$ cat config.mk
export PLATFORM = asap7
export DESIGN_NAME = axis_sync_fifo_pkt
export DESIGN_NICKNAME = d
export VERILOG_FILES = /design/src/rtl/axis_sync_fifo_pkt.sv
export SDC_FILE = /design/constraint.sdc
export NUM_CORES = 1
export LEC_CHECK = 0
export BUFFER_PORTS_ARGS = -buffer_cell BUFx2_ASAP7_75t_R
export CAP_MARGIN = 15
export CORE_ASPECT_RATIO = 0.5
export CORE_MARGIN = 2.5
export CORE_UTILIZATION = 52
export CORNER = TC
export DETAILED_ROUTE_END_ITERATION = 7
export PLACE_DENSITY = 0.72
export SYNTH_ARGS = -nofsm -noshare
export SYNTH_HDL_FRONTEND = slang
export SYNTH_SLANG_ARGS = --single-unit
export TNS_END_PERCENT = 1
$ cat constraint.sdc
# times in ps, capacitances in fF
create_clock -name clk -period 300 [get_ports clk]
set_clock_uncertainty 10 [all_clocks]
set_input_delay 75 -clock clk [delete_from_list [all_inputs] [get_ports clk]]
set_output_delay 75 -clock clk [all_outputs]
set_load 3 [all_outputs]
$ cat src/rtl/axis_sync_fifo_pkt.sv
// -----------------------------------------------------------------------------
// axis_sync_fifo_pkt
//
// Synchronous AXI-Stream FIFO with an arbitrary (not power-of-two) depth,
// tlast carriage, an occupancy count, almost-full/almost-empty flags and a
// single-cycle flush. The slave side (sif_*) faces the producer and the master
// side (mif_*) faces the consumer. There is no fall-through path: a word pushed
// at one clock edge is presented on mif_* starting in the next cycle.
//
// Optional build macro: AXIS_FIFO_PKT_MODE_EN
//   Defined   : packet mode. mif_tvalid is held low until at least one
//               complete packet (a word with tlast=1) is buffered, or until
//               the FIFO is full. The full case keeps packets longer than
//               DEPTH from deadlocking.
//   Undefined : word mode. Any buffered word is presented immediately.
//
// Parameters
//   TDATA_WIDTH   payload width in bits (>=1)
//   DEPTH         number of entries (>=2, any integer)
//   AFULL_THRESH  almost_full  when count >= AFULL_THRESH (1..DEPTH)
//   AEMPTY_THRESH almost_empty when count <= AEMPTY_THRESH (0..DEPTH-1)
//   CNT_WIDTH     derived occupancy width, $clog2(DEPTH+1)
//
// Ports
//   clk           clock
//   rst           synchronous active-high reset
//   sif_tvalid    producer data valid
//   sif_tdata     producer payload
//   sif_tlast     producer end-of-packet
//   sif_tready    FIFO can accept (independent of mif_tready)
//   mif_tvalid    FIFO head valid
//   mif_tdata     head payload (don't-care while mif_tvalid=0)
//   mif_tlast     head end-of-packet (don't-care while mif_tvalid=0)
//   mif_tready    consumer accepts
//   invalidate    flush all contents; blocks push and pop while high
//   count         current occupancy
//   almost_full   count >= AFULL_THRESH
//   almost_empty  count <= AEMPTY_THRESH
// -----------------------------------------------------------------------------
module axis_sync_fifo_pkt #(
   parameter  int TDATA_WIDTH   = 32,
   parameter  int DEPTH         = 8,
   parameter  int AFULL_THRESH  = DEPTH - 1,
   parameter  int AEMPTY_THRESH = 1,
   localparam int CNT_WIDTH     = $clog2(DEPTH + 1)
) (
   input  logic                   clk,
   input  logic                   rst,
   input  logic                   sif_tvalid,
   input  logic [TDATA_WIDTH-1:0] sif_tdata,
   input  logic                   sif_tlast,
   output logic                   sif_tready,
   output logic                   mif_tvalid,
   output logic [TDATA_WIDTH-1:0] mif_tdata,
   output logic                   mif_tlast,
   input  logic                   mif_tready,
   input  logic                   invalidate,
   output logic [CNT_WIDTH-1:0]   count,
   output logic                   almost_full,
   output logic                   almost_empty
);

   localparam int                   PTR_W    = $clog2(DEPTH);
   localparam logic [PTR_W-1:0]     PTR_LAST = PTR_W'(DEPTH - 1);
   localparam logic [PTR_W-1:0]     PTR_ZERO = '0;
   localparam logic [PTR_W-1:0]     PTR_ONE  = PTR_W'(1);
   localparam logic [CNT_WIDTH-1:0] CNT_FULL = CNT_WIDTH'(DEPTH);
   localparam logic [CNT_WIDTH-1:0] CNT_ZERO = '0;
   localparam logic [CNT_WIDTH-1:0] CNT_ONE  = CNT_WIDTH'(1);
   localparam logic [CNT_WIDTH-1:0] CNT_AF   = CNT_WIDTH'(AFULL_THRESH);
   localparam logic [CNT_WIDTH-1:0] CNT_AE   = CNT_WIDTH'(AEMPTY_THRESH);

   // Each entry holds {tlast, tdata}.
   logic [TDATA_WIDTH:0] mem [DEPTH];

   logic [PTR_W-1:0]     wr_ptr;
   logic [PTR_W-1:0]     rd_ptr;
   logic [CNT_WIDTH-1:0] count_r;

   logic                 push;
   logic                 pop;
   logic [PTR_W-1:0]     wr_ptr_nxt;
   logic [PTR_W-1:0]     rd_ptr_nxt;

   // Explicit wrap so that any DEPTH works, not just powers of two.
   function automatic logic [PTR_W-1:0] ptr_inc(input logic [PTR_W-1:0] p);
      return (p == PTR_LAST) ? PTR_ZERO : p + PTR_ONE;
   endfunction

   assign wr_ptr_nxt = ptr_inc(wr_ptr);
   assign rd_ptr_nxt = ptr_inc(rd_ptr);

   // A full FIFO refuses the producer even if the consumer pops this cycle,
   // which keeps sif_tready free of any path from mif_tready.
   assign sif_tready = (count_r != CNT_FULL) & ~invalidate;

`ifdef AXIS_FIFO_PKT_MODE_EN
   // Number of buffered words that carry tlast, i.e. complete packets held.
   logic [CNT_WIDTH-1:0] pkt_cnt;
   logic                 pkt_in;
   logic                 pkt_out;

   assign pkt_in  = push & sif_tlast;
   assign pkt_out = pop & mif_tlast;

   always_ff @(posedge clk) begin
      if (rst || invalidate) begin
         pkt_cnt <= CNT_ZERO;
      end else begin
         case ({pkt_in, pkt_out})
            2'b10:   pkt_cnt <= pkt_cnt + CNT_ONE;
            2'b01:   pkt_cnt <= pkt_cnt - CNT_ONE;
            default: pkt_cnt <= pkt_cnt;
         endcase
      end
   end

   // Release once a whole packet is stored, or when full so that an
   // over-long packet can still drain.
   assign mif_tvalid = (count_r != CNT_ZERO) &
                       ((pkt_cnt != CNT_ZERO) | (count_r == CNT_FULL)) &
                       ~invalidate;
`else
   assign mif_tvalid = (count_r != CNT_ZERO) & ~invalidate;
`endif

   assign push = sif_tvalid & sif_tready;
   assign pop  = mif_tvalid & mif_tready;

   assign {mif_tlast, mif_tdata} = mem[rd_ptr];

   // Storage is not reset; the pointers and count define what is valid.
   always_ff @(posedge clk) begin
      if (push) begin
         mem[wr_ptr] <= {sif_tlast, sif_tdata};
      end
   end

   always_ff @(posedge clk) begin
      if (rst) begin
         wr_ptr  <= PTR_ZERO;
         rd_ptr  <= PTR_ZERO;
         count_r <= CNT_ZERO;
      end else if (invalidate) begin
         // Flush by collapsing the read pointer onto the write pointer.
         rd_ptr  <= wr_ptr;
         count_r <= CNT_ZERO;
      end else begin
         if (push) begin
            wr_ptr <= wr_ptr_nxt;
         end
         if (pop) begin
            rd_ptr <= rd_ptr_nxt;
         end
         case ({push, pop})
            2'b10:   count_r <= count_r + CNT_ONE;
            2'b01:   count_r <= count_r - CNT_ONE;
            default: count_r <= count_r;
         endcase
      end
   end

   assign count        = count_r;
   assign almost_full  = (count_r >= CNT_AF);
   assign almost_empty = (count_r <= CNT_AE);

endmodule

==> flow_summary.toml, run 1 <==
[routing]
drtIter0Drc = 280
drcViolationCount = 0
vias = 12365
firstDrtPassIters = 4
viasPerCell = 7.50
ant_nets = 0
wire_per_inst_um = 2.26
drt_wl_total_um = 3730

[cells_and_area]
regArea_sq_um = 80.9
syn2layout_area_growth_pct = 10.8
drive_gt1_share_pct = 29.8
nFillCells = 1733
multi_input_area_sq_um = 91.0
nNetsFinal = 1557
antenna_cells = 0

[grt]
grt_start_max_net_pins = 37
grt_pass1_wl_um = 5830
grt_pass1_vias = 11355
grt.total_usage_pct = 7.42
grt_overflow_total = 0

[synthesis]
synth_top_area_share_pct = 43.2
synthCells = 1455
synth_area_sq_um = 187
postSynthAreaPerCell_sq_um = 0.129
synth_cell_types = 33
ys_warn_count = 1
synth_nets = 1493
yosysTopAreaCell = "DFFHQNx1"
synthTopCellsByArea = "DFFHQNx1 43%, AO21x1 11%, NOR2x1 9.3%, NAND2x1 8.0%, OA211x2 6.4%"
synth_seq_cells = 277
ys_seq_area_share_pct = 43.2

[timing]
totalNegativeSetupSlack_ps = -4115
tightestPinTransition_ps = 78.4
grt_setup_unrepaired = "true"
min_period_ps = 427
fin_ws_ps = -127
max_freq_mhz = 2340
setup_violations = 44
maxSlewViolCount = 0
min_period_over_period_pct = 142
slew-limit-headroom_pct = 75.5
hold_violations = 0
holdWs_ps = 12.5

[worst_setup_path]
slowest_stage = "DFFHQNx3"
end_kind = "output pin"
crit_chain = "BUFx3 > BUFx12f > OA211x2 > OR3x1 > OA21x2 > BUFx6f"
startpoint_type = "register"
path_buf_inv = 3
max_stage_delay_ps = 76
crit_type = "reg2out"
cp.arrival_ps = 342
crit_family = "flip-flops"
critPathRequiredTime_ps = 215
crit_fanout = 35

[run_status]
violations = "negative setup slack"
outcome = "finished, violations left"

[cts]
clock-sinks = 277
clk_pin_slew_ps = 21
clockRootBuffer = "BUFx8"
cts_buffers = 15
h-tree-depth = 1
worstSkewPairLatency_ps = 82
hold_buffers = 0
cts.path.max_buffers = 3
tritoncts = "done"

[die]
initial_utilization_pct = 53.9
die_y_um = 18.4
dieArea_sq_um = 586
die_x_um = 31.8
num_io_pins = 79
coreArea_sq_um = 347
rows = 48

[hold_path]
hold_path_class = "in2reg"

[power]
totalPowerFinal_mw = 2.94
leakage_nw = 204
p_per_area_nw_per_um2 = 14200
vdd_ir_drop_max_mv = 5.96

[placed_design]
io_buffers = 78
gp_congestion = 0.545
dp_hpwl_um = 2420

[run]
max_cap_viol_count = 0
==> synthesized netlist by cell type <==
cell and instances:
AND2x2 5, AND2x4 1, AND3x1 5, AND4x1 3
AND5x1 1, AND5x2 5, AO21x1 231, AO21x2 2
AO22x1 1, AOI21x1 1, BUFx12f 6, BUFx2 64
BUFx3 28, BUFx4f 3, BUFx6f 10, DFFHQNx1 277
INVx1 112, INVx2 2, INVx4 1, NAND2x1 172
NAND2x2 1, NAND3x1 1, NOR2x1 199, NOR3x1 2
OA211x2 102, OA21x2 105, OAI21x1 34, OR2x2 32
OR3x1 38, OR3x2 1, OR4x1 4, OR5x1 2
XNOR2x2 4
==> path summary, 6_finish.rpt <==
check	start	to	cells after the start	slack (ps)
min	sif_tdata[21]	mem[3][21]	2	12
max reg2reg	count[1]	mem[4][18]	6	-1
min reg2reg	mem[5][18]	mem[5][18]	2	55
max	register	mif_tdata[20]	6	-127
==> worst register-to-register path, stage delays in order (launching register included) <==
cell	delay, ps
DFFHQNx2	80
NAND2x2	20
OR3x2	34
AND5x2	68
BUFx12f	38
NOR2x1	20
AO21x1	24
==> layout by cell type, fill, tap and decap left out, types with 34 or more instances in the layout <==
master / count
AO21x1: 231
BUFx2: 53
BUFx6f: 55
DFFHQNx1: 273
INVx1: 109
NAND2x1: 172
NOR2x1: 198
OA211x2: 102
OA21x2: 105
OAI21x1: 34
OR3x1: 38
==> flip-flops by register name, indices dropped and copies added, names as in the netlist, named ones only <==
register  cells
count         4
wr_ptr        3
rd_ptr        3
mem         264
==> cell type report <==
type                       count  area share, %
inverter                     115           2.54
clock inverter                 2         0.0703
sequential                   277           39.0
tap                          121           1.70
clock buffer                  23           2.98
multi-input combinational    952           43.9
timing repair buffer         158           9.84
==> where the power goes <==
| part | internal [mW] | switching, mW | total [mW] |
|---|---|---|---|
| clock network | 0.439 | 0.370 | 0.809 |
| logic | 0.404 | 0.273 | 0.677 |
| registers | 1.34 | 0.118 | 1.45 |
==> what timing repair did <==
item | CTS | global route
pin swaps | 3 | 6
setup buffers | 3 | 3
setup endpoints to repair | 45 | 133
resized for setup | 86 | 40
gates cloned | 2 | 2
==> cells by family after synthesis <==
group | Yosys count | synth area share [%]
xor+xnor | 4 | 0.343
buf+inv | 226 | 8.34
flops | 277 | 43.2
simple gates | 472 | 22.9
compound gates | 476 | 25.2
==> routing by layer <==
| layer | vias up | wire (um) | track usage (%) |
|---|---|---|---|
| M7 | - | 0 | 0 |
| M6 | 0 | 0 | 0 |
| M5 | 0 | 112 | 1.33 |
| M4 | 94 | 308 | 1.54 |
| M3 | 543 | 1780 | 15.1 |
| M2 | 6791 | 1520 | 17.8 |
| M1 | 4937 | - | - |
==> metrics by stage <==
step	utilization (%)	cell area, sq um	std cells	setup WS, ps
2_1_floorplan	-	188	1455	0.469
3_3_place_gp	56.1	195	1613	-38.6
3_5_place_dp	56.1	195	1613	-40.1
4_1_cts	59.1	205	1643	-120
5_1_grt	59.7	207	1648	-135
6_report	59.7	207	1648	-127
Note: power is estimated with default switching activity, not from simulation.
==> inputs of run 2 (changes only) <==
- ABC_AREA: unset -> 1
==> flow_summary.toml, run 2 <==
[synthesis]
synthTopCellsByArea = "DFFHQNx1 41%, AO21x1 21%, NAND2x1 14%, OAI21x1 8.2%, OR3x1 6.0%"
synth_cell_types = 25
synth_ff_type = "DFFHQNx1"
synth_common_cells = "466 x AO21x1, 308 x NAND2x1, 277 x DFFHQNx1, 137 x OAI21x1, 133 x OR3x1"
postSynthAreaPerCell_sq_um = 0.125
async_reset_ff_share_pct = 0
synth_most_common_cell = "AO21x1"
synth_area_sq_um = 195
synth_nets = 1600
yosysTopAreaCell = "DFFHQNx1"
ys_warn_count = 1
ys_seq_area_share_pct = 41.4
synth_seq_cells = 277
synthCells = 1562
synth_top_area_share_pct = 41.4

[placed_design]
gp_congestion = 0.557
io_buffers = 78
dp_cells = 1756
dp_hpwl_um = 2940

[worst_setup_path]
startpoint_type = "register"
cp.arrival_ps = 333
critPathRequiredTime_ps = 215
max_stage_delay_ps = 77
path_buf_inv = 2
slowest_stage = "DFFHQNx3"
crit_fanout = 36
crit_family = "compound AO/OA/AOI/OAI gates"
end_kind = "output pin"
cp_common_cell = "AO21x1"
crit_chain = "BUFx5 > AO21x1 > AO21x1 > AO21x1 > NAND2x1 > BUFx2"
crit_type = "reg2out"

[cts]
post_cts.repair.setup_buffers = 0
tritoncts = "done"
cts_buffers = 15
cts.path.max_buffers = 3
clock-sinks = 277
hold_buffers = 0
h-tree-depth = 1
clockRootBuffer = "BUFx8"
clk_pin_slew_ps = 22
worstSkewPairLatency_ps = 83

[die]
initial_utilization_pct = 52.9
coreArea_sq_um = 369
die_y_um = 18.7
dieArea_sq_um = 606
num_io_pins = 79
rows = 50
die_x_um = 32.4

[power]
leakage_nw = 209
p_per_area_nw_per_um2 = 12700
vdd_ir_drop_max_mv = 4.77

[routing]
ant_nets = 0
viasPerCell = 7.83
drcViolationCount = 0
firstDrtPassIters = 4
wire_per_inst_um = 2.40
drt_wl_total_um = 4270
drtIter0Drc = 308
vias = 13954

[cells_and_area]
reg_top3 = "mem x264, count x4"
final_common_cell = "AO21x1"
largest_register_ffs = 264
nNetsFinal = 1685
largest_register = "mem"
final_cell_mix = "466 x AO21x1, 307 x NAND2x1, 275 x DFFHQNx1"
layout.cells.non_filler = 1781
drive_gt1_share_pct = 15.5
syn2layout_area_growth_pct = 9.56
antenna_cells = 0

[timing]
min_period_ps = 418
fin_ws_ps = -118
grt_setup_unrepaired = "true"
max_freq_mhz = 2390
maxSlewViolCount = 0
min_period_over_period_pct = 139
setup_violations = 58
holdWs_ps = 10.5
hold_violations = 0
tightestPinTransition_ps = 112
slew-limit-headroom_pct = 65.1

[hold_path]
hold_path_class = "in2reg"

[grt]
grt.total_usage_pct = 8.38
grt_pass1_wl_um = 6710
grt_overflow_total = 0
grt_pass1_vias = 13033
grt_start_max_net_pins = 42

[run]
max_cap_viol_count = 0

[run_status]
outcome = "finished, violations left"
violations = "negative setup slack"
[run 2: changes by cell type after synthesis, moves of 45 or more]
cell     delta
OAI21x1   +103
OA21x2     -98
NOR2x1    -182
AO21x1    +235
INVx1      -60
OR3x1      +95
OA211x2   -101
BUFx2      +45
NAND2x1   +136
[run 2: metal layers]
metal / share of wire (%) / wire [um] / GRT usage, %
M5: 2.8 / 118 / 1.26
M7: 0 / 0 / 0
M4: 10 / 438 / 1.58
M2: 36 / 1560 / 19.4
M3: 50 / 2160 / 18.0
M6: 0 / 0 / 0
[run 2: worst register-to-register path, stage by stage, from the launching register on]
cell	delay (ps)
DFFHQNx1	61
INVx3	14
NAND2x1	11
OAI21x1	18
NOR2x2	31
NAND2x2	28
NOR2x1	22
BUFx10	32
NAND2x1	56
OAI21x1	15
[run 2: final cells by class]
type                       count  area [sq um]
sequential                   277          80.8
fill                        1930           155
tap                          126          3.67
clock buffer                  23          5.35
multi-input combinational   1099           102
clock inverter                 2         0.146
timing repair buffer         198          19.6
inverter                      56          2.68
[run 2: cells by family after synthesis]
kind of cell    count (synthesis)  synth area share [%]
xor+xnor                        3                 0.246
buf+inv                       186                  6.65
flops                         277                  41.4
compound gates                617                  29.9
simple gates                  479                  21.9
[run 2: path summary, 6_finish.rpt]
check	startpoint	to	slack, ps	cells after the start
hold reg to reg	mem[7][3]	mem[7][3]	40	1
setup / recovery	register	mif_tdata[7]	-118	6
setup reg to reg	count[3]	mem[7][23]	-8	9
hold / removal	sif_tdata[16]	mem[7][16]	11	3
[run 2: stage by stage]
| step | TNS, ps | utilization (%) | cell area (sq um) | total power [mW] | setup slack [ps] |
|---|---|---|---|---|---|
| after floorplan | -2079 | - | 196 | 1.89 | -13.2 |
| after global placement | -2759 | 56.3 | 208 | 2.00 | -34.2 |
| after detailed placement | -2871 | 56.3 | 208 | 2.01 | -35.2 |
| after CTS | -3918 | 57.9 | 213 | 2.72 | -118 |
| after global routing | -4892 | 58.0 | 214 | 2.78 | -131 |
| final | -3933 | 58.0 | 214 | 2.71 | -118 |
[run 2: timing repair]
action / in CTS / in global routing
endpoints found under the setup margin: 105 / 148
resized for setup: 16 / 15
pin swaps: 3 / 1
[run 2: where the power goes]
part	internal (mW)	switching (mW)
sequential	1.32	0.0775
clock	0.368	0.371
combinational	0.280	0.295
total	1.97	0.744
==> inputs of run 3 (changes only) <==
--- a/config.mk
+++ b/config.mk
@@ -15,4 +15,5 @@
 export DETAILED_ROUTE_END_ITERATION = 7
 export PLACE_DENSITY = 0.72
+export SKIP_LAST_GASP = 1
 export SYNTH_ARGS = -nofsm -noshare
 export SYNTH_HDL_FRONTEND = slang
--- a/constraint.sdc
+++ b/constraint.sdc
@@ -4,3 +4,3 @@
 set_input_delay 75 -clock clk [delete_from_list [all_inputs] [get_ports clk]]
 set_output_delay 75 -clock clk [all_outputs]
-set_load 3 [all_outputs]
+set_load 10 [all_outputs]
==> flow_summary.toml, run 3 (same netlist as run 2, synthesis figures left out) <==
[cts]
worstSkewPairLatency_ps = 86
clockRootBuffer = "BUFx8"
cts_buffers = 15
clock-sinks = 277
cts.path.max_buffers = 3
tritoncts = "done"
hold_buffers = 0
clk_pin_slew_ps = 22
h-tree-depth = 1

[cells_and_area]
design_area_sq_um = 220
reg_top3 = "mem x264, count x4"
nFillCells = 1873
antenna_cells = 0
drive_gt1_share_pct = 17.9
largest_register = "mem"
largest_register_ffs = 264
syn2layout_area_growth_pct = 12.8
multi_input_area_sq_um = 104
final_common_cell = "AO21x1"
regArea_sq_um = 80.8
final_cell_mix = "458 x AO21x1, 275 x DFFHQNx1, 274 x NAND2x1"
nNetsFinal = 1690
layout.cells.non_filler = 1785

[die]
dieArea_sq_um = 606
num_io_pins = 79
coreArea_sq_um = 369
die_x_um = 32.4
initial_utilization_pct = 52.9
rows = 50
die_y_um = 18.7

[placed_design]
gp_congestion = 0.548
dp_cells = 1744
postPlaceCellArea_sq_um = 209
dp_hpwl_um = 3050
preCtsSetupSlack_ps = -53.2
io_buffers = 78

[worst_setup_path]
cp.arrival_ps = 350
slowest_stage = "DFFHQNx3"
crit_fanout = 23
max_stage_delay_ps = 78
crit_type = "reg2out"
startpoint_type = "register"
end_kind = "output pin"
critPathRequiredTime_ps = 215
crit_chain = "BUFx6f > INVx6 > BUFx12f > AO21x1 > AO21x1 > AO21x1 > NAND2x2 > BUFx6f"
cp_common_cell = "AO21x1"

[timing]
grt_setup_unrepaired = "true"
min_period_over_period_pct = 145
tightestPinTransition_ps = 99.0
hold_violations = 0
max_freq_mhz = 2300
setup_violations = 69
maxSlewViolCount = 0
min_period_ps = 435
slew-limit-headroom_pct = 69.0
fin_ws_ps = -135

[grt]
grt.total_usage_pct = 8.85
grt_pass1_wl_um = 7000
grt_start_max_net_pins = 39
grt_pass1_vias = 13147
grt_overflow_total = 0

[routing]
wire_per_inst_um = 2.55
ant_nets = 0
firstDrtPassIters = 3
vias = 14149
viasPerCell = 7.93
wl_m3_um = 2320
dr_wl_m4_um = 459
drcViolationCount = 0
drt_wl_total_um = 4550
wl_m2_um = 1640
drtIter0Drc = 292

[run_status]
violations = "negative setup slack"
outcome = "finished, violations left"

[power]
leakage_nw = 219
totalPowerFinal_mw = 2.89
vdd_ir_drop_max_mv = 6.61
p_per_area_nw_per_um2 = 13100

[hold_path]
hold_path_class = "in2reg"

[run]
max_cap_viol_count = 0
-- run 3: area by class of cell --
type                    count  share of cell area (%)
flip-flops and latches    277                    36.7
repair inverters            1                  0.0397
clock buffers              23                    2.41
repair buffers            202                    10.9
well taps                 126                    1.67
inverters                  56                    1.20
clock inverters             1                  0.0662
multi-input cells        1099                    47.0
-- run 3: path summary, 6_finish.rpt --
kind	slack, ps	to	depth (start not counted)	from
worst max-delay path	-135	mif_tdata[22]	8	register
worst min-delay path	2	wr_ptr[2]	3	rst
worst max register to register	-8	mem[2][29]	9	count[3]
worst min register to register	41	mem[7][6]	1	mem[7][6]
-- run 3: critical path: cells and delay by family, from the launching register on --
| kind | cells | cell delay [ps] |
|---|---|---|
| AO/OA/AOI/OAI | 3 | 72 |
| buffers and inverters | 4 | 87 |
| flip-flops | 1 | 78 |
| AND/OR/NAND/NOR | 1 | 16 |
-- run 3: power by group --
part	internal (mW)	switching (mW)
Combinational	0.344	0.407
Sequential	1.32	0.0784
Clock	0.366	0.375
Total	2.03	0.861
-- run 3: timing repair --
item                                    4_1_cts  5_1_grt
pin swaps                                     3        2
setup buffers                                 4        2
gates resized for setup                     138        7
gates cloned                                  6        5
endpoints found under the setup margin       42      185
-- run 3: metrics by stage --
step | TNS, ps | hold slack, ps | util [%]
final | -4581 | 2.29 | 59.7
after global routing | -5724 | 0.374 | 59.7
after CTS | -4385 | 2.28 | 59.4
after detailed placement | -2642 | 40.9 | 56.5
after global placement | -2255 | 40.2 | 56.5
after floorplan | -5802 | 39.4 | -
-- run 3: routing by layer --
| layer | up-vias | track usage (%) | part of all wire (%) |
|---|---|---|---|
| M3 | 846 | 19.3 | 51 |
| M5 | 2 | 1.50 | 2.9 |
| M1 | 5449 | - | - |
| M6 | 0 | 0 | 0.044 |
| M2 | 7746 | 20.2 | 36 |
| M7 | - | 0 | 0 |
| M4 | 106 | 1.46 | 10 |
